This run uses the IHP SG13G2 PDK with a modified .lib file. The gates' delay, capacitance and power values were changed, so the results differ from those of the original IHP SG13G2. The other PDK files (.lef, .gds, wire RC) are unchanged.

### config.mk
export PLATFORM = ihp-sg13g2
export DESIGN_NAME = rcs_subtractor
export DESIGN_NICKNAME = d
export VERILOG_FILES = /design/src/rtl/rcs_subtractor_full_subtractor.sv /design/src/rtl/rcs_subtractor.sv
export SDC_FILE = /design/constraint.sdc
export NUM_CORES = 1
export LEC_CHECK = 0
export BUFFER_PORTS_ARGS = -buffer_cell sg13g2_buf_1
export CAP_MARGIN = 5
export CORE_AREA = 24 24 87 90
export DETAILED_ROUTE_END_ITERATION = 7
export DIE_AREA = 0 0 111 114
export GPL_TIMING_DRIVEN = 0
export LIB_FILES = /design/modified/sg13g2_stdcell_typ_1p20V_25C.lib
export PLACE_DENSITY = 0.7
export SLEW_MARGIN = 20
export SYNTH_ARGS = -nofsm -noshare
export SYNTH_HDL_FRONTEND = slang
export SYNTH_SLANG_ARGS = --single-unit
### constraint.sdc
create_clock -name clk -period 2.4 [get_ports clk]
set_input_delay 0.12 -clock clk [delete_from_list [all_inputs] [get_ports clk]]
set_output_delay 0.12 -clock clk [all_outputs]
set_load 0.05 [all_outputs]
### src/rtl/rcs_subtractor_full_subtractor.sv
// -----------------------------------------------------------------------------
// full_subtractor
//   One-bit full-subtractor cell used as the building block of the
//   ripple-borrow chain in rcs_subtractor.
//
//   Ports
//     a       in   minuend bit
//     b       in   subtrahend bit
//     br_in   in   borrow from the next less-significant cell
//     d       out  difference bit
//     br_out  out  borrow into the next more-significant cell
// -----------------------------------------------------------------------------
module full_subtractor (
    input  logic a,
    input  logic b,
    input  logic br_in,
    output logic d,
    output logic br_out
);

    logic w_a_xor_b;

    assign w_a_xor_b = a ^ b;
    assign d         = w_a_xor_b ^ br_in;

    // Borrow when b exceeds a outright, or when a == b and a borrow arrives.
    assign br_out    = (~a & b) | (~w_a_xor_b & br_in);

endmodule

### src/rtl/rcs_subtractor.sv
// -----------------------------------------------------------------------------
// rcs_subtractor
//   Registered WIDTH-bit ripple-borrow subtractor:
//     {b_out, diff} = a - b - b_in   (modulo 2^(WIDTH+1))
//   plus a two's-complement overflow flag. One output register stage, so the
//   result of an operand set accepted at edge k is visible after edge k.
//   WIDTH must be >= 1.
//
//   Ports
//     clk        in   system clock, rising edge
//     rst_n      in   synchronous active-low reset
//     in_valid   in   a, b, b_in are valid this cycle; also the output-register
//                     enable, so results hold while in_valid is low
//     a          in   minuend, unsigned, WIDTH bits
//     b          in   subtrahend, unsigned, WIDTH bits
//     b_in       in   borrow-in, weight 1 at the LSB
//     diff       out  registered difference, WIDTH bits
//     b_out      out  registered borrow-out of the MSB cell
//     ovf        out  registered signed-overflow flag
//     out_valid  out  diff/b_out/ovf carry a new result this cycle
// -----------------------------------------------------------------------------
module rcs_subtractor #(
    parameter int WIDTH = 8
) (
    input  logic             clk,
    input  logic             rst_n,
    input  logic             in_valid,
    input  logic [WIDTH-1:0] a,
    input  logic [WIDTH-1:0] b,
    input  logic             b_in,
    output logic [WIDTH-1:0] diff,
    output logic             b_out,
    output logic             ovf,
    output logic             out_valid
);

    logic [WIDTH:0]   w_br;
    logic [WIDTH-1:0] w_diff;
    logic             w_ovf;

    logic [WIDTH-1:0] r_diff;
    logic             r_b_out;
    logic             r_ovf;
    logic             r_out_valid;

    assign w_br[0] = b_in;

    for (genvar i = 0; i < WIDTH; i++) begin : g_cell
        full_subtractor u_fs (
            .a      (a[i]),
            .b      (b[i]),
            .br_in  (w_br[i]),
            .d      (w_diff[i]),
            .br_out (w_br[i+1])
        );
    end

    // Overflow is only possible when the operand signs differ; it shows up as
    // the result sign flipping away from the minuend sign.
    assign w_ovf = (a[WIDTH-1] ^ b[WIDTH-1]) & (w_diff[WIDTH-1] ^ a[WIDTH-1]);

    always_ff @(posedge clk) begin
        if (!rst_n) begin
            r_diff      <= '0;
            r_b_out     <= 1'b0;
            r_ovf       <= 1'b0;
            r_out_valid <= 1'b0;
        end else begin
            r_out_valid <= in_valid;
            if (in_valid) begin
                r_diff  <= w_diff;
                r_b_out <= w_br[WIDTH];
                r_ovf   <= w_ovf;
            end
        end
    end

    assign diff      = r_diff;
    assign b_out     = r_b_out;
    assign ovf       = r_ovf;
    assign out_valid = r_out_valid;

endmodule

### ihp-sg13g2_excerpts/config.mk
# From ihp-sg13g2/config.mk (excerpt)
# The design's config.mk overrides what is set with ?=.
export DONT_USE_CELLS += \
sg13g2_lgcp_1 \
sg13g2_sighold \
sg13g2_slgcp_1 \
sg13g2_dfrbp_2
export CORE_MARGIN ?= 17.5
export PLACE_DENSITY ?= 0.65
export MIN_ROUTING_LAYER    ?= Metal2
export MAX_ROUTING_LAYER    ?= Metal5
### ihp-sg13g2_excerpts/tech.lef
# From ihp-sg13g2/lef/sg13g2_tech.lef (excerpt)
LAYER Metal1
  TYPE ROUTING ;
  DIRECTION HORIZONTAL ;
  PITCH 0.42 ;
  WIDTH 0.16 ;
END Metal1
LAYER Metal2
  TYPE ROUTING ;
  DIRECTION VERTICAL ;
  PITCH 0.48 ;
  WIDTH 0.20 ;
END Metal2
LAYER Metal3
  TYPE ROUTING ;
  DIRECTION HORIZONTAL ;
  PITCH 0.42 ;
  WIDTH 0.20 ;
END Metal3
LAYER Metal4
  TYPE ROUTING ;
  DIRECTION VERTICAL ;
  PITCH 0.48 ;
  WIDTH 0.20 ;
END Metal4
LAYER Metal5
  TYPE ROUTING ;
  DIRECTION HORIZONTAL ;
  PITCH 0.42 ;
  WIDTH 0.20 ;
END Metal5
# From ihp-sg13g2/lef/sg13g2_stdcell.lef (excerpt)
SITE CoreSite
  CLASS CORE ;
  SIZE 0.48 BY 3.78 ;
END CoreSite
### ihp-sg13g2_excerpts/setRC.tcl
# From ihp-sg13g2/setRC.tcl (excerpt)
# Resistance in kohm and capacitance in pF, per um of wire. Final timing uses extracted values instead.
set_layer_rc -layer Metal2 -resistance 2.53519E-03 -capacitance 1.69121E-04
set_layer_rc -layer Metal3 -resistance 1.54329E-03 -capacitance 1.82832E-04
set_layer_rc -layer Metal4 -resistance 6.31424E-04 -capacitance 1.66454E-04
set_layer_rc -layer Metal5 -resistance 6.84051E-04 -capacitance 8.57431E-05
set_wire_rc -signal -resistance 2.07259E-03 -capacitance 1.73072E-04
set_wire_rc -clock -resistance 2.48603E-03 -capacitance 1.44812E-04
### ihp-sg13g2_excerpts/modified/cells.lib
/* modified .lib: these are not the original PDK's values */
/* An excerpt, not the whole library; the values are the modified ones that the flow read. Cells:
   for some kinds of gate, the type with the most total area after synthesis of run 1. It also
   covers part of the worst setup path after layout of run 1. Delay tables are given for some arcs
   of that path, cut to the rows and columns near its slews and loads. Where several tables fit an
   arc's edges, the slowest sets its delay; tables that set no delay on this path are left out. The
   other tables are samples, cut to their first index points. Everything else is left out. */
/* /design/modified/sg13g2_stdcell_typ_1p20V_25C.lib (modified) */
library (sg13g2_stdcell_typ_1p20V_25C) {
  delay_model : table_lookup;
  capacitive_load_unit (1,pf);
  leakage_power_unit : "1pW";
  time_unit : "1ns";
  voltage_unit : "1V";
  nom_voltage : 1.2;
  power_lut_template (POWER_7x7ds1) {
    variable_1 : input_transition_time;
    variable_2 : total_output_net_capacitance;
  }
  lu_table_template (TIMING_DELAY_7x7ds1) {
    variable_1 : input_net_transition;
    variable_2 : total_output_net_capacitance;
  }
  power_lut_template (passive_POWER_7x1ds1) {
    variable_1 : input_transition_time;
  }
  cell (sg13g2_a21o_1) {
    area : 12.7008;
    pin (X) {
      direction : "output";
      function : "((A1*A2)+B1)";
      max_capacitance : 0.3;
      timing () {
        related_pin : "A2";
        timing_sense : positive_unate;
        timing_type : combinational;
        when : "!B1";
        cell_fall (TIMING_DELAY_7x7ds1) {
          index_1 ("0.0186, 0.0966");
          index_2 ("0.001, 0.0234");
          values ( \
            "0.174962, 0.287157", \
            "0.229339, 0.342679" \
          );
        }
      }
    }
    pin (A1) {
      direction : "input";
      capacitance : 0.00195666;
    }
    pin (A2) {
      direction : "input";
      capacitance : 0.00202128;
    }
    pin (B1) {
      direction : "input";
      capacitance : 0.00189477;
    }
  }
  cell (sg13g2_a221oi_1) {
    area : 14.5152;
    cell_leakage_power : 228.891;
    pin (Y) {
      direction : "output";
      function : "!((A1*A2)+(B1*B2)+C1)";
      max_capacitance : 0.3;
      timing () {
        related_pin : "A1";
        timing_sense : negative_unate;
        timing_type : combinational;
        when : "(A2 * B1 * !B2 * !C1)";
        cell_rise (TIMING_DELAY_7x7ds1) {
          index_1 ("0.0186, 0.0966, 0.174");
          index_2 ("0.001, 0.0234, 0.039");
          values ( \
            "0.185815, 0.534789, 0.774163", \
            "0.235138, 0.587772, 0.827741", \
            "0.269371, 0.62771, 0.868189" \
          );
        }
      }
    }
    pin (A1) {
      direction : "input";
      capacitance : 0.00213592;
    }
    pin (A2) {
      direction : "input";
      capacitance : 0.00216178;
    }
    pin (B1) {
      direction : "input";
      capacitance : 0.00210566;
    }
    pin (B2) {
      direction : "input";
      capacitance : 0.00217482;
    }
    pin (C1) {
      direction : "input";
      capacitance : 0.00205625;
    }
  }
  cell (sg13g2_and2_1) {
    area : 9.072;
    cell_leakage_power : 291.733;
    pin (X) {
      direction : "output";
      function : "(A*B)";
      max_capacitance : 0.3;
      timing () {
        related_pin : "A";
        timing_sense : positive_unate;
        timing_type : combinational;
        cell_rise (TIMING_DELAY_7x7ds1) {
          index_1 ("0.0186, 0.0966, 0.174");
          index_2 ("0.001, 0.0234, 0.039");
          values ( \
            "0.0848608, 0.172905, 0.228845", \
            "0.126064, 0.215354, 0.271196", \
            "0.153102, 0.24345, 0.299581" \
          );
        }
      }
    }
    pin (A) {
      direction : "input";
      capacitance : 0.00241543;
    }
    pin (B) {
      direction : "input";
      capacitance : 0.00240931;
    }
  }
  cell (sg13g2_buf_1) {
    area : 7.2576;
    cell_leakage_power : 148.928;
    pin (X) {
      direction : "output";
      function : "A";
      max_capacitance : 0.3;
      timing () {
        related_pin : "A";
        timing_sense : positive_unate;
        timing_type : combinational;
        cell_fall (TIMING_DELAY_7x7ds1) {
          index_1 ("0.0186, 0.0966");
          index_2 ("0.001, 0.0234, 0.039");
          values ( \
            "0.062184, 0.127311, 0.168473", \
            "0.100868, 0.16772, 0.20896" \
          );
        }
      }
    }
    pin (A) {
      direction : "input";
      capacitance : 0.00196915;
    }
  }
  cell (sg13g2_dfrbpq_1) {
    area : 48.9888;
    cell_leakage_power : 985.296;
    pin (Q) {
      direction : "output";
      function : "IQ";
      max_capacitance : 0.3;
      timing () {
        related_pin : "CLK";
        timing_sense : non_unate;
        timing_type : rising_edge;
        cell_rise (TIMING_DELAY_7x7ds1) {
          index_1 ("0.0186, 0.0966");
          index_2 ("0.001, 0.0234");
          values ( \
            "0.146933, 0.208263", \
            "0.18225, 0.24412" \
          );
        }
      }
    }
    pin (CLK) {
      direction : "input";
      capacitance : 0.00232653;
      internal_power () {
        rise_power (passive_POWER_7x1ds1) {
          index_1 ("0.0186, 0.0966");
          values ( \
            "0.00905838, 0.00874161" \
          );
        }
      }
    }
    pin (D) {
      direction : "input";
      capacitance : 0.00119248;
    }
    pin (RESET_B) {
      direction : "input";
      capacitance : 0.00427279;
    }
    ff (IQ,IQN) {
      clear : "RESET_B'";
      clocked_on : "CLK";
      next_state : "D";
    }
  }
  cell (sg13g2_inv_1) {
    area : 5.4432;
    cell_leakage_power : 118.446;
    pin (Y) {
      direction : "output";
      function : "!(A)";
      max_capacitance : 0.3;
      timing () {
        related_pin : "A";
        timing_sense : negative_unate;
        timing_type : combinational;
        cell_rise (TIMING_DELAY_7x7ds1) {
          index_1 ("0.0186, 0.0966, 0.174");
          index_2 ("0.001, 0.0234");
          values ( \
            "0.0302301, 0.124798", \
            "0.0585551, 0.187247", \
            "0.0727052, 0.236714" \
          );
        }
      }
    }
    pin (A) {
      direction : "input";
      capacitance : 0.0026954;
    }
  }
  cell (sg13g2_mux2_1) {
    area : 18.144;
    cell_leakage_power : 495.141;
    pin (X) {
      direction : "output";
      function : "(!S*A0)+(S*A1)";
      max_capacitance : 0.3;
      timing () {
        related_pin : "A0";
        timing_sense : positive_unate;
        timing_type : combinational;
        cell_rise (TIMING_DELAY_7x7ds1) {
          index_1 ("0.0186, 0.0966, 0.174");
          index_2 ("0.001, 0.0234, 0.039");
          values ( \
            "0.0886492, 0.167891, 0.2177", \
            "0.128499, 0.208114, 0.258031", \
            "0.155616, 0.236233, 0.286311" \
          );
        }
      }
    }
    pin (A0) {
      direction : "input";
      capacitance : 0.00208541;
    }
    pin (A1) {
      direction : "input";
      capacitance : 0.00216346;
    }
    pin (S) {
      direction : "input";
      capacitance : 0.00378773;
    }
  }
  cell (sg13g2_nand2_1) {
    area : 7.2576;
    cell_leakage_power : 137.305;
    pin (Y) {
      direction : "output";
      function : "!(A*B)";
      max_capacitance : 0.3;
    }
    pin (A) {
      direction : "input";
      capacitance : 0.00204901;
    }
    pin (B) {
      direction : "input";
      capacitance : 0.00211447;
    }
  }
  cell (sg13g2_nand4_1) {
    area : 10.8864;
    pin (Y) {
      direction : "output";
      function : "!(A*B*C*D)";
      max_capacitance : 0.3;
      timing () {
        related_pin : "A";
        timing_sense : negative_unate;
        timing_type : combinational;
        cell_rise (TIMING_DELAY_7x7ds1) {
          index_1 ("0.0186, 0.0966");
          index_2 ("0.001, 0.0234");
          values ( \
            "0.0256191, 0.0853073", \
            "0.0493738, 0.125958" \
          );
        }
      }
    }
    pin (A) {
      direction : "input";
      capacitance : 0.00203843;
    }
    pin (B) {
      direction : "input";
      capacitance : 0.00213734;
    }
    pin (C) {
      direction : "input";
      capacitance : 0.00215064;
    }
    pin (D) {
      direction : "input";
      capacitance : 0.00212953;
    }
  }
  cell (sg13g2_nor2_1) {
    area : 7.2576;
    cell_leakage_power : 108.63;
    pin (Y) {
      direction : "output";
      function : "!(A+B)";
      max_capacitance : 0.3;
    }
    pin (A) {
      direction : "input";
      capacitance : 0.00261498;
    }
    pin (B) {
      direction : "input";
      capacitance : 0.00251039;
    }
  }
  cell (sg13g2_nor4_2) {
    area : 21.7728;
    pin (Y) {
      direction : "output";
      function : "!(A+B+C+D)";
      max_capacitance : 0.6;
      timing () {
        related_pin : "C";
        timing_sense : negative_unate;
        timing_type : combinational;
        cell_fall (TIMING_DELAY_7x7ds1) {
          index_1 ("0.174, 0.3294, 0.6408, 1.263");
          index_2 ("0.001, 0.0468");
          values ( \
            "0.124033, 0.27999", \
            "0.160318, 0.373801", \
            "0.206599, 0.509984", \
            "0.258615, 0.698008" \
          );
        }
      }
    }
    pin (A) {
      direction : "input";
      capacitance : 0.00495264;
    }
    pin (B) {
      direction : "input";
      capacitance : 0.00491676;
    }
    pin (C) {
      direction : "input";
      capacitance : 0.00487797;
    }
    pin (D) {
      direction : "input";
      capacitance : 0.00475921;
    }
  }
  cell (sg13g2_o21ai_1) {
    area : 9.072;
    cell_leakage_power : 145.636;
    pin (Y) {
      direction : "output";
      function : "!((A1+A2)*B1)";
      max_capacitance : 0.3;
      timing () {
        related_pin : "A1";
        timing_sense : negative_unate;
        timing_type : combinational;
        cell_rise (TIMING_DELAY_7x7ds1) {
          index_1 ("0.0186, 0.0966, 0.174");
          index_2 ("0.001, 0.0234");
          values ( \
            "0.102267, 0.342149", \
            "0.145883, 0.391729", \
            "0.174243, 0.43416" \
          );
        }
      }
      internal_power () {
        related_pin : "B1";
        rise_power (POWER_7x7ds1) {
          index_1 ("0.0186, 0.0966, 0.174");
          index_2 ("0.001, 0.0234, 0.039");
          values ( \
            "0.00176066, 0.00229458, 0.00228666", \
            "0.00160122, 0.0020492, 0.00208971", \
            "0.00175537, 0.00189881, 0.00204057" \
          );
        }
      }
    }
    pin (A1) {
      direction : "input";
      capacitance : 0.0032704;
    }
    pin (A2) {
      direction : "input";
      capacitance : 0.00324038;
    }
    pin (B1) {
      direction : "input";
      capacitance : 0.00311334;
    }
  }
  cell (sg13g2_or2_1) {
    area : 9.072;
    cell_leakage_power : 173.491;
    pin (X) {
      direction : "output";
      function : "(A+B)";
      max_capacitance : 0.3;
    }
    pin (A) {
      direction : "input";
      capacitance : 0.00185156;
    }
    pin (B) {
      direction : "input";
      capacitance : 0.00172284;
    }
  }
  cell (sg13g2_or4_1) {
    area : 14.5152;
    pin (X) {
      direction : "output";
      function : "(A+B+C+D)";
      max_capacitance : 0.3;
      timing () {
        related_pin : "C";
        timing_sense : positive_unate;
        timing_type : combinational;
        cell_fall (TIMING_DELAY_7x7ds1) {
          index_1 ("0.174, 0.3294");
          index_2 ("0.001, 0.0234, 0.039");
          values ( \
            "0.379551, 0.536426, 0.610609", \
            "0.440066, 0.602247, 0.677616" \
          );
        }
      }
    }
    pin (A) {
      direction : "input";
      capacitance : 0.00194089;
    }
    pin (B) {
      direction : "input";
      capacitance : 0.00187286;
    }
    pin (C) {
      direction : "input";
      capacitance : 0.00184829;
    }
    pin (D) {
      direction : "input";
      capacitance : 0.00178672;
    }
  }
  cell (sg13g2_tiehi) {
    area : 7.2576;
    cell_leakage_power : 110.326;
    pin (L_HI) {
      direction : "output";
      function : "1";
    }
  }
  cell (sg13g2_xnor2_1) {
    area : 14.5152;
    cell_leakage_power : 387.586;
    pin (Y) {
      direction : "output";
      function : "!(A^B)";
      max_capacitance : 0.3;
      timing () {
        related_pin : "A";
        timing_sense : non_unate;
        timing_type : combinational;
        cell_rise (TIMING_DELAY_7x7ds1) {
          index_1 ("0.0186, 0.0966, 0.174");
          index_2 ("0.001, 0.0234");
          values ( \
            "0.0674512, 0.231155", \
            "0.101603, 0.271043", \
            "0.122819, 0.305495" \
          );
        }
      }
      internal_power () {
        related_pin : "B";
        rise_power (POWER_7x7ds1) {
          index_1 ("0.0186, 0.0966, 0.174");
          index_2 ("0.001, 0.0234, 0.039");
          values ( \
            "0.00986378, 0.00982278, 0.009599", \
            "0.00944566, 0.00964115, 0.00959364", \
            "0.00945258, 0.00965843, 0.00959025" \
          );
        }
      }
    }
    pin (A) {
      direction : "input";
      capacitance : 0.00539692;
    }
    pin (B) {
      direction : "input";
      capacitance : 0.00488478;
    }
  }
}
(results with the modified .lib)
## Word level (Yosys, flattened, before mapping)

Cells that the tools add are included.

| word-level totals | value |
|---|---|
| register bits | 11 |
| bits of input ports | 20 |
| output and inout port bits | 11 |

| cells by class | value |
|---|---|
| bitwise gates (word level) | 58 |

Operator list:

| cell | number |
|---|---|
| $and 1x1->1 | 17 |
| $xor 1x1->1 | 17 |
| $not 1->1 | 16 |
| $or 1x1->1 | 8 |

## Longest topological paths before layout

Gate-level depths: netlist of run 1.

| logic depth | value |
|---|---|
| word-level depth | 19 |
| depth in mapped cells | 6 |
| gate-level depth less buffers | 6 |

## Hierarchy

A second synthesis of run 1 with hierarchy kept.

| unflattened totals | value |
|---|---|
| cells, all modules | 79 |
| area, all modules | 1,311.8 µm² |

Modules (own cells, without submodules):

| module | area each (µm²) | cells an instance | times used | sequential area each (µm²) |
|---|---|---|---|---|
| rcs_subtractor | 890.9 | 39 | 1 | 538.9 |
| full_subtractor | 52.6 | 5 | 8 | 0.0 |

## Worst setup path before layout of run 1

No wires, ideal clock.

| path | value |
|---|---|
| kind | input -> register |
| from | input port b[0] |
| to | register r_diff[7], in the netlist diff[7] |
| stages on the path | 6 |
| path slack | 0.641 ns |
| arrival | 1.646 ns |
| library setup time | 0.113 ns |
| cell sequence | or2_1 -> a21o_1 -> a221oi_1 -> nor4_2 -> or4_1 -> nand4_1 |

| between the ends | value |
|---|---|
| cells in the longest elaborated chain, start to end | 17 |
| elaborated cells on any way between the ends | 18 |
| classes of those cells | bitwise: 18 |

Ends and longest elaborated chain:

| element | RTL line | RTL |
|---|---|---|
| start, declared | rcs_subtractor.sv:29 | `input logic [WIDTH-1:0] b,` |
| $xor 1x1->1 | rcs_subtractor_full_subtractor.sv:23 | `assign w_a_xor_b = a ^ b;` |
| $not 1->1 | rcs_subtractor_full_subtractor.sv:27 | `assign br_out = (~a & b) \| (~w_a_xor_b & br_in);` |
| $and 1x1->1 | rcs_subtractor_full_subtractor.sv:27 |  |
| $or 1x1->1 * | rcs_subtractor_full_subtractor.sv:27 |  |
| $and 1x1->1 * | rcs_subtractor_full_subtractor.sv:27 |  |
| $or 1x1->1 * | rcs_subtractor_full_subtractor.sv:27 |  |
| $and 1x1->1 * | rcs_subtractor_full_subtractor.sv:27 |  |
| $or 1x1->1 * | rcs_subtractor_full_subtractor.sv:27 |  |
| $and 1x1->1 * | rcs_subtractor_full_subtractor.sv:27 |  |
| $or 1x1->1 * | rcs_subtractor_full_subtractor.sv:27 |  |
| $and 1x1->1 * | rcs_subtractor_full_subtractor.sv:27 |  |
| $or 1x1->1 * | rcs_subtractor_full_subtractor.sv:27 |  |
| $and 1x1->1 * | rcs_subtractor_full_subtractor.sv:27 |  |
| $or 1x1->1 * | rcs_subtractor_full_subtractor.sv:27 |  |
| $and 1x1->1 * | rcs_subtractor_full_subtractor.sv:27 |  |
| $or 1x1->1 * | rcs_subtractor_full_subtractor.sv:27 |  |
| $xor 1x1->1 * | rcs_subtractor_full_subtractor.sv:24 | `assign d = w_a_xor_b ^ br_in;` |
| end signal, assigned | rcs_subtractor.sv:71 | `r_diff <= w_diff;` |
| end, declared | rcs_subtractor.sv:41 | `logic [WIDTH-1:0] r_diff;` |

Every way passes the cells marked *; elsewhere a longest branch is shown, timed or not.
A chain may end at the register's enable or synchronous reset.

## Worst setup path in the final report of run 1

Same ends and word-level chain as after synthesis.

## Cells and area after synthesis of run 1, for the excerpt's cell types

Cells by type:

| cell type | number | area of all instances (µm²) |
|---|---|---|
| dfrbpq_1 | 11 | 538.9 |
| o21ai_1 | 13 | 117.9 |
| xnor2_1 | 6 | 87.1 |
| nand2_1 | 10 | 72.6 |
| inv_1 | 10 | 54.4 |
| mux2_1 | 3 | 54.4 |
| nor2_1 | 7 | 50.8 |
| and2_1 | 5 | 45.4 |
| a221oi_1 | 3 | 43.5 |
| a21o_1 | 2 | 25.4 |
| nand4_1 | 2 | 21.8 |
| nor4_2 | 1 | 21.8 |
| or2_1 | 2 | 18.1 |
| buf_1 | 2 | 14.5 |
| or4_1 | 1 | 14.5 |
| tiehi | 1 | 7.3 |
| types not in the excerpt (9) | 32 | 330.1 |
| total | 111 | 1,518.5 |

## Cell delays on the worst setup path of the routed design of run 1

Extracted parasitics: loads include the wires, and delays are computed at the effective capacitance, not at the whole load.

| launch | value |
|---|---|
| kind | input -> register |
| input arrival | 0.1200 ns |

Arc by arc:

| cell type | arc | edges | input wire delay (ns) | input slew (ns) | fanout | output load (pF) | cell delay (ns) | output arrival (ns) |
|---|---|---|---|---|---|---|---|---|
| buf_1 | A->X | fall->fall | 0.0000 | 0.0001 | 3 | 0.0124 | 0.0860 | 0.2060 |
| or2_1 | A->X | fall->fall | 0.0001 | 0.0548 | 2 | 0.0062 | 0.2163 | 0.4224 |
| a21o_1 | A2->X | fall->fall | 0.0001 | 0.0648 | 2 | 0.0109 | 0.2570 | 0.6794 |
| a221oi_1 | A1->Y | fall->rise | 0.0001 | 0.0861 | 5 | 0.0244 | 0.5956 | 1.2752 |
| nor4_2 | C->Y | rise->fall | 0.0004 | 0.6217 | 4 | 0.0161 | 0.3020 | 1.5776 |
| or4_1 | C->X | fall->fall | 0.0002 | 0.2267 | 1 | 0.0029 | 0.4136 | 1.9913 |
| nand4_1 | A->Y | fall->rise | 0.0000 | 0.0784 | 1 | 0.0018 | 0.0463 | 2.0377 |

| end of the path | value |
|---|---|
| arrival | 2.0377 ns |
| required time | 2.4813 ns |
| path slack | 0.4436 ns |

(results with the modified .lib)
==> summary.txt, run 1 <==
Setup path
  – Slowest cell on crit path: a221oi_1
  – WP data arrival: between 2 and 2.5 ns
  – CP Cell Sequence: buf_1 -> or2_1 -> a21o_1 -> a221oi_1 -> nor4_2 -> or4_1 -> nand4_1
  – Crit path launch type: input pin
  – Slowest stage delay, CP: ~0.60 ns
  – Maximum net fanout on the critical path: 5
  – Family with the most delay on the worst path: simple AND/OR/NAND/NOR gates
  – Number of buffers and inverters on the critical path: 1
  – CP Data Required Time: between 2 and 2.5 ns
  – Critical path class: input pin to register
  – Kind of end point of the critical path: register

Layout
  – Filler Cell Count: between 200 and 250
  – Share of cells above drive strength 1: 0.0323
  – Synthesis-to-finish area growth: 21.5%
  – Commonest non-fill, non-tap cell in the layout: buf_1
  – Highest-count cells in the layout ignoring fill and taps: 32 x buf_1, 13 x o21ai_1, 11 x dfrbpq_1, 11 x tiehi
  – Layout Nets: 176
  – ANT cells: 0

STA
  – Worst slew pin tran: ~0.62 ns
  – Final Hold Fails: 0
  – Final setup fails: 0
  – Final min period: 1.96 ns
  – Clock Skew: 0 ns
  – Final period utilization: 0.815
  – Fmax: roughly 500 MHz
  – Worst slew margin: 0.752
  – RSZ-0062 raised after global routing: no
  – Pins over their fanout limit: 0
  – Hold slack: ~0.18 ns
  – Setup Total Neg Slack: 0 ns
  – Slew Viols, Final: 0

Pwr
  – PwrDens: roughly 210 nW/um2
  – Lkg Pwr: ~230 nW
  – Clock power share: 0.153
  – Logic pwr share: 0.285
  – Share of total power in sequential cells: 0.562
  – Internal: between 0.2 and 0.3 mW
  – Switch Pwr: between 0.1 and 0.15 mW
  – Maximum VDD drop: 0.000827 V
  – Switch share: 0.272

Clocking
  – Post-CTS setup buffer count: 0
  – CTS hold repair buffers: 0
  – Bufs on Longest Clock Path: 2
  – Cts bufs inserted: 3
  – Worst-skew pair later-pin latency: 0.19 ns
  – Cts repair resizes: 0
  – Clock-pin slew on the worst setup and hold paths: around 0.070 ns
  – H-tree depth: 1
  – Clock Sinks: 11
  – Root Driver: buf_2
  – CTS tree: done

Die
  – # IOs: 31
  – Core Region: around 3800 um2
  – Die X-Extent: 111 um
  – Row count: 16
  – Die Footprint: 12700 um2
  – N_taps: 0
  – Initial core utilization: 0.399
  – Die Ht: 114 um

Outcome
  – Outcome: complete, no violations

Drt
  – Detailed-route wire length: 3.04 mm
  – DRT Pass-1 Iters: 4
  – Post-route DRC: 0
  – Vias after detailed routing: 812
  – Via/cell ratio: between 5 and 6
  – Starting DRT DRC Count: slightly above 40
  – Post-route ant nets: 0
  – WL/cell: 19.6 um

Global route
  – Initial antenna violation count: 0
  – Vias in the first global route: around 850
  – GRT Residual Overflow: 0
  – First-pass GRT wire length: between 4 and 5 mm
  – GRT Total Usage: 0.0349
  – Largest net degree at the start of global routing: 9

Min path
  – Hold Path Class: input pin to register

Synth
  – Gate Count Post-Synth: between 100 and 150
  – Cell area after synthesis: roughly 1500 um2
  – Post-synth cell types: 25
  – Syn Area/Cell: approximately 14 um2
  – Sequential share of the synthesized area: 0.355
  – #FFs+latches synth: 11
  – YS warnings: 1

Flow run
  – Max_cap viols: 0

Placed design
  – Dpl hpwl: approximately 2.6 mm
  – Final Wtd Congestion: between 0.5 and 0.6
  – PortBufs: 28
-- through the flow --
stage / std cells / utilization / power [mW] / setup slack (ns) / instance area [um2]
4_1_cts: 155 / 0.485 / 0.400 / 0.457 / 1850
3_5_place_dp: 151 / 0.476 / 0.341 / 0.274 / 1810
2_1_floorplan: 121 / - / 0.312 / 0.641 / 1590
6_report: 155 / 0.485 / 0.396 / 0.444 / 1850
5_1_grt: 155 / 0.485 / 0.418 / 0.253 / 1850
3_3_place_gp: 149 / 0.472 / 0.339 / 0.293 / 1790
-- power by group through the flow --
| stage | Combinational, mW | Clock, mW | Sequential [mW] |
|---|---|---|---|
| CTS | 0.114 | 0.0632 | 0.223 |
| detailed placement | 0.114 | 0 | 0.227 |
| global placement | 0.112 | 0 | 0.226 |
| finish | 0.113 | 0.0608 | 0.223 |
| global route | 0.126 | 0.0688 | 0.224 |
| floorplan | 0.0578 | 0 | 0.254 |
-- flip-flops by register name, indices dropped and copies added (netlist names) --
signal	count
b_out	1
diff	8
out_valid	1
ovf	1
-- worst reg2reg max path, delay by kind of cell, from the launching register on --
kind             cells  stage delay (ns)
AO/OA/AOI/OAI        1             0.24
AND/OR/NAND/NOR      3             0.23
flip-flops           1             0.18
-- synthesized netlist by cell type --
cell / count / share of area
tiehi: 1 / 0.0048
xor2_1: 5 / 0.048
or4_1: 1 / 0.0096
o21ai_1: 13 / 0.078
nor3_1: 4 / 0.024
buf_1: 2 / 0.0096
inv_1: 10 / 0.036
nand2b_1: 4 / 0.024
nand2_1: 10 / 0.048
nand3_1: 5 / 0.030
xnor2_1: 6 / 0.057
and2_1: 5 / 0.030
and4_1: 1 / 0.0096
nor2b_1: 5 / 0.030
a22oi_1: 3 / 0.021
nor4_2: 1 / 0.014
or2_1: 2 / 0.012
dfrbpq_1: 11 / 0.35
nand4_1: 2 / 0.014
nor2_1: 7 / 0.033
nor4_1: 1 / 0.0072
a221oi_1: 3 / 0.029
mux2_1: 3 / 0.036
a21oi_1: 4 / 0.024
a21o_1: 2 / 0.017
-- area by class of cell --
type                    instances  area [um2]  area share
multi-input cells              87         904       0.490
flip-flops and latches         11         539       0.292
repair buffers                 30         218       0.118
tie cells                      11        79.8      0.0433
inverters                      10        54.4      0.0295
clock buffers                   4        36.3      0.0197
plain buffers                   2        14.5     0.00787
-- logic make-up (layout without fill, tap and decap cells) --
group                     Yosys count  after routing  synth area share
other                               1             11           0.00478
muxes                               3              3            0.0358
DFF                                11             11             0.355
buffers and inverters              12             46            0.0454
and+or+nand+nor                    48             48             0.286
xor gates and xnor gates           11             11             0.105
AOI/OAI and AO/OA                  25             25             0.168
-- routing by layer --
metal	track usage	wire [um]
Metal5	0	0
Metal4	0	25
Metal3	0.0594	1410
Metal2	0.0833	1600
-- worst paths after layout --
kind	to	start	slack, ns	cells after the start
hold / removal	ovf	rst_n	0.18	3
setup / recovery	diff[7]	b[0]	0.44	7
setup reg to reg	b_out	b_out	1.63	4
hold reg to reg	diff[3]	diff[3]	0.30	2
Note: power is estimated with default switching activity, not from simulation.
==> inputs of run 2 (changes only) <==
clock period = 1.8 ns   (was 2.4 ns; I/O delays follow)
(results with the modified .lib)
==> run 2 against run 1 <==
Net effect: largest power group unchanged; clock skew unchanged; critical path depth is 2 higher; first-iteration DRC count down 7.3%; clock power is 35% higher; critical endpoint unchanged; worst hold slack worse by 0.034 ns; wire length grew 0.82%; cell count is 2.6% higher; register-to-register slack worse by 0.60 ns; via count grew 1.4%.
==> summary.txt, run 2 (same netlist as run 1, synthesis figures left out) <==
Drt
  – DRT Pass-1 Iters: 4 (unchanged)
  – Metal4 wire len: 18 um (-28%)
  – Max Used Layer: Metal4
  – Via/cell ratio: 5.18 (-1.2%)
  – Post-route ant nets: 0 (unchanged)
  – WL/cell: 19.3 um (-1.7%)
  – Post-route DRC: 0 (unchanged)
  – Detailed-route wire length: 3.06 mm (+0.82%)
  – Starting DRT DRC Count: 38 (-7.3%)
  – Metal3 wire length: 1.41 mm (+0.21%)
  – Vias after detailed routing: 823 (+1.4%)
  – Metal2 wire length: 1.63 mm (+1.9%)

Placed design
  – PortBufs: 28 (unchanged)
  – Dpl hpwl: 2.61 mm (unchanged)
  – Final Wtd Congestion: 0.508 (unchanged)
  – Placed Instances: 151 (unchanged)
  – Pre-CTS WS: -0.296 ns (-0.570 ns)

Pwr
  – PwrDens: 284 nW/um2 (+32%)
  – Maximum VDD drop: 0.00110 V (+33%)
  – Lkg Pwr: 229 nW (-2.0%)

Clocking
  – Worst-skew pair later-pin latency: 0.19 ns (about the same)
  – Clock-pin slew on the worst setup and hold paths: 0.07 ns (about the same)
  – H-tree depth: 1 (unchanged)
  – Cts bufs inserted: 3 (unchanged)
  – Clock Sinks: 11 (unchanged)
  – Root Driver: buf_2
  – CTS tree: done
  – Cts repair resizes: 0 (unchanged)
  – Bufs on Longest Clock Path: 2 (unchanged)

Setup path
  – Kind of end point of the critical path: register
  – CP Data Required Time: 1.89 ns (-0.59 ns)
  – Maximum net fanout on the critical path: 3 (-2)
  – Critical path class: input pin to register
  – WP data arrival: 1.68 ns (-0.36 ns)
  – Crit path launch type: input pin

STA
  – Final Hold Fails: 0 (unchanged)
  – RSZ-0062 raised after global routing: no
  – Final min period: roughly 1.6 ns
  – Worst slew pin tran: 0.382 ns (-0.240 ns)
  – Clock Skew: 0 ns (unchanged)
  – Fmax: 626 MHz
  – Hold slack: 0.150 ns (-0.0341 ns)
  – Final period utilization: 0.888
  – Post-route setup slack: 0.201 ns (-0.242 ns)
  – Final setup fails: 0 (unchanged)
  – Pins over their fanout limit: 0 (unchanged)
  – Slew Viols, Final: 0 (unchanged)
  – Worst slew margin: 0.848 (+0.0955)

Die
  – Initial core utilization: 0.399 (unchanged)
  – Row count: 16 (unchanged)
  – Die X-Extent: 111 um (unchanged)
  – Die Footprint: 12700 um2 (unchanged)
  – # IOs: 31 (unchanged)
  – Core Region: 3800 um2 (unchanged)
  – N_taps: 0 (unchanged)
  – Die Ht: 114 um (unchanged)

Layout
  – Commonest non-fill, non-tap cell in the layout: buf_1
  – Share of cells above drive strength 1: 0.0377 (+0.00548)
  – Layout Nets: 180 (+2.3%)
  – Highest-count cells in the layout ignoring fill and taps: 35 x buf_1, 13 x o21ai_1, 11 x dfrbpq_1, 11 x tiehi
  – Non-filler cells, final: 159 (+2.6%)
  – Core Util, Final: 0.493 (+0.00811)
  – ANT cells: 0 (unchanged)
  – Synthesis-to-finish area growth: 23.5%
  – Number of flip-flops in the largest register: 8 (unchanged)

Global route
  – GRT Residual Overflow: 0 (unchanged)
  – First-pass GRT wire length: 4.90 mm (+1.1%)
  – Vias in the first global route: 864 (+1.2%)
  – Initial antenna violation count: 0 (unchanged)
  – Largest net degree at the start of global routing: 9 (unchanged)
  – GRT Total Usage: 0.0352 (+0.000247)

Outcome
  – Outcome: complete, no violations

Flow run
  – Max_cap viols: 0 (unchanged)

Min path
  – Hold Path Class: input pin to register
-- run 2: cell types whose count changed in the layout (fill, tap and decap cells not counted) --
cell / before / now
buf_1: 32 / 35
buf_2: 4 / 5
-- run 2: worst paths after layout --
check / slack (ns) / startpoint / depth (start not counted) / endpoint
hold reg to reg: 0.30 / diff[3] / 2 / diff[3]
hold / removal: 0.15 / rst_n / 3 / ovf
setup reg to reg: 1.03 / b_out / 4 / b_out
setup / recovery: 0.20 / b[0] / 9 / diff[7]
-- run 2: per-layer routing --
metal   global-route usage  vias up
Metal5                   0        -
Metal4                   0        0
Metal3              0.0597        6
Metal2              0.0841      341
Metal1                   -      476
-- run 2: area by class of cell --
| class | instances | area [um2] |
|---|---|---|
| Timing Repair Buffer | 34 | 249 |
| Fill cell | 250 | 1930 |
| Inverter | 10 | 54.4 |
| Clock buffer | 4 | 36.3 |
| Multi-Input combinational cell | 87 | 904 |
| Sequential cell | 11 | 539 |
| Tie cell | 11 | 79.8 |
| Buffer | 2 | 14.5 |
-- run 2: where the power goes --
part	total [mW]	internal [mW]	switching, mW
Combinational	0.154	0.0600	0.0936
Clock	0.0821	0.0353	0.0466
Sequential	0.297	0.291	0.00549
-- run 2: worst max-delay path: stages --
cell	delay, ns
buf_1	0.09
or2_1	0.22
a21o_1	0.26
a221oi_1	0.28
buf_2	0.17
nor4_2	0.08
buf_1	0.14
or4_1	0.32
nand4_1	0.05
-- run 2: through the flow --
step | TNS, ns | area (um2) | power [mW]
6_report | 0 | 1880 | 0.533
5_1_grt | 0 | 1880 | 0.561
4_1_cts | 0 | 1860 | 0.535
3_5_place_dp | -1.26 | 1810 | 0.454
3_3_place_gp | -1.12 | 1790 | 0.451
2_1_floorplan | 0 | 1590 | 0.415
-- run 2: timing repair --
action,4_1_cts,5_1_grt
setup buffers,2,2
hold buffers,0,0
pin swaps,1,3
gates cloned,0,0
endpoints found under the setup margin,3,3
==> inputs of run 3 (changes only) <==
==> constraint.sdc (replaced) <==
create_clock -name clk -period 1.8 [get_ports clk]
set_input_delay 0.18 -clock clk [delete_from_list [all_inputs] [get_ports clk]]
set_output_delay 0.18 -clock clk [all_outputs]
set_load 0.05 [all_outputs]
(results with the modified .lib)
==> run 3 against run 2 <==
Net effect: cell count rose by 0.63%; worst setup slack got worse by 0.068 ns; sequential power barely moved; register-to-register slack barely moved; first-iteration DRC count rose by 2.6%; fmax fell by 4.1%; total power rose by 0.29%; clock skew did not move; die area did not move; critical path depth did not move; wire length rose by 2.6%.
==> summary.txt, run 3 (same netlist as run 1, synthesis figures left out) <==
Die
  – Row count: 16 (unchanged)
  – Die X-Extent: 111 um (unchanged)
  – Die Footprint: 12700 um2 (unchanged)
  – Core Region: 3800 um2 (unchanged)
  – Initial core utilization: 0.399 (unchanged)
  – Die Ht: 114 um (unchanged)
  – N_taps: 0 (unchanged)
  – # IOs: 31 (unchanged)

Clocking
  – Root Driver: buf_2
  – Cts bufs inserted: 3 (unchanged)
  – CTS tree: done
  – Worst-skew pair later-pin latency: 0.19 ns (about the same)
  – H-tree depth: 1 (unchanged)
  – CTS hold repair buffers: 0 (unchanged)
  – Clock Sinks: 11 (unchanged)
  – Bufs on Longest Clock Path: 2 (unchanged)
  – Clock-pin slew on the worst setup and hold paths: 0.06 ns (about the same)

Drt
  – Post-route ant nets: 0 (unchanged)
  – DRT Pass-1 Iters: 3 (-1)
  – Vias after detailed routing: 848 (+3.0%)
  – Starting DRT DRC Count: 39 (+2.6%)
  – Via/cell ratio: 5.30 (+2.4%)
  – Post-route DRC: 0 (unchanged)
  – WL/cell: 19.6 um (+1.9%)
  – Detailed-route wire length: 3.14 mm (+2.6%)

Min path
  – Worst Hold Path EP: ovf
  – Hold path cells: 3 (unchanged)
  – Hold Path Class: input pin to register
  – Critical hold path startpoint: rst_n

Layout
  – Number of flip-flops in the largest register: 8 (unchanged)
  – Highest-count cells in the layout ignoring fill and taps: 36 x buf_1, 13 x o21ai_1, 11 x dfrbpq_1, 11 x tiehi
  – Commonest non-fill, non-tap cell in the layout: buf_1
  – ANT cells: 0 (unchanged)
  – Synthesis-to-finish area growth: 24.3%
  – Core Util, Final: 0.496 (+0.00286)
  – Layout Nets: 181 (+0.56%)
  – Share of cells above drive strength 1: 0.0438 (+0.00601)

STA
  – Worst slew pin tran: 0.410 ns (+0.0280 ns)
  – Fmax: 600 MHz (-4.1%)
  – Worst slew margin: 0.836 (-0.0112)
  – Hold slack: 0.257 ns (+0.106 ns)
  – Setup Total Neg Slack: 0 ns (unchanged)
  – Pins over their fanout limit: 0 (unchanged)
  – Final period utilization: 0.926 (+0.0379)
  – Final min period: 1.67 ns (+0.0682 ns)
  – Final setup fails: 0 (unchanged)
  – Clock Skew: 0 ns (unchanged)
  – Slew Viols, Final: 0 (unchanged)
  – Final Hold Fails: 0 (unchanged)

Pwr
  – Maximum VDD drop: 0.00143 V (+30%)
  – Lkg Pwr: 226 nW (-1.2%)
  – PwrDens: 283 nW/um2 (-0.29%)

Setup path
  – WP data arrival: 1.75 ns (+0.07 ns)
  – Crit path launch type: input pin
  – Slowest stage delay, CP: 0.33 ns (about the same)
  – Critical path class: input pin to register
  – Maximum net fanout on the critical path: 4 (+1)
  – Family with the most delay on the worst path: simple AND/OR/NAND/NOR gates
  – Worst r2r dst: b_out
  – Slowest cell on crit path: or4_1
  – Reg-to-Reg Start: b_out
  – Cell mode on critical path: buf_1
  – CP Data Required Time: 1.88 ns (about the same)
  – Number of buffers and inverters on the critical path: 3 (unchanged)
  – R2R Setup Slk: 1.04 ns (about the same)
  – CP Cell Sequence: buf_1 -> or2_1 -> a21o_1 -> a221oi_1 -> buf_2 -> nor4_2 -> buf_1 -> or4_1 -> nand4_1
  – R2R cell count: 4 (unchanged)
  – Kind of end point of the critical path: register

Placed design
  – Final Wtd Congestion: 0.508 (unchanged)
  – PortBufs: 28 (unchanged)
  – Dpl hpwl: 2.66 mm (+1.8%)

Global route
  – First-pass GRT wire length: 4.89 mm (-0.16%)
  – Largest net degree at the start of global routing: 9 (unchanged)
  – Initial antenna violation count: 0 (unchanged)
  – Vias in the first global route: 860 (-0.46%)
  – GRT Total Usage: 0.0350 (-0.000164)
  – GRT Residual Overflow: 0 (unchanged)

Flow run
  – Max_cap viols: 0 (unchanged)

Outcome
  – Outcome: complete, no violations
run 3: cell count changes in the layout (fill, tap and decap cells not counted), sizes merged:
cell	delta
buf	+1
run 3: repair_timing:
| item | CTS | global route |
|---|---|---|
| gates cloned | 0 | 0 |
| resized for setup | 0 | 1 |
| endpoints found under the hold margin | 0 | 0 |
| setup buffers | 2 | 3 |
| pin swaps | 1 | 5 |
| endpoints found under the setup margin | 5 | 3 |
run 3: how the worst max path moves through the flow:
stage,depth (start not counted),slack [ns],end,start
6_report,9,0.13,diff[7],b[0]
3_3_place_gp,7,-0.37,b_out,b[0]
5_1_grt,8,-0.02,b_out,b[0]
2_1_floorplan,6,-0.02,diff[7],b[0]
3_5_place_dp,7,-0.39,b_out,b[0]
4_1_cts,8,0.05,ovf,b[0]
run 3: report_power, final:
group,internal [mW],switching [mW]
Clock,0.0353,0.0454
Sequential,0.291,0.00560
Combinational,0.0609,0.0952
Total,0.388,0.146
run 3: stage by stage:
step | std cells | instance area (um2) | worst slack, ns | power [mW]
floorplan | 121 | 1590 | -0.0192 | 0.415
global placement | 149 | 1790 | -0.367 | 0.451
detailed placement | 151 | 1810 | -0.389 | 0.454
CTS | 157 | 1860 | 0.0543 | 0.536
global route | 160 | 1890 | -0.0220 | 0.565
finish | 160 | 1890 | 0.133 | 0.534
run 3: layout make-up:
cell class              instances  area, um2
repair buffers                 35        256
fillers                       250       1920
flip-flops and latches         11        539
plain buffers                   2       14.5
multi-input cells              87        907
clock buffers                   4       36.3
tie cells                      11       79.8
inverters                      10       54.4
run 3: tightest hold or removal path, cell delays in order:
cell and delay [ns]:
buf_1 0.07, o21ai_1 0.07, nor4_1 0.09
run 3: per-layer routing:
metal / up-vias / global-route usage / routed length (um)
Metal5: - / 0 / 0
Metal4: 0 / 0 / 19
Metal3: 4 / 0.0577 / 1420
Metal2: 364 / 0.0860 / 1700
Metal1: 480 / - / -
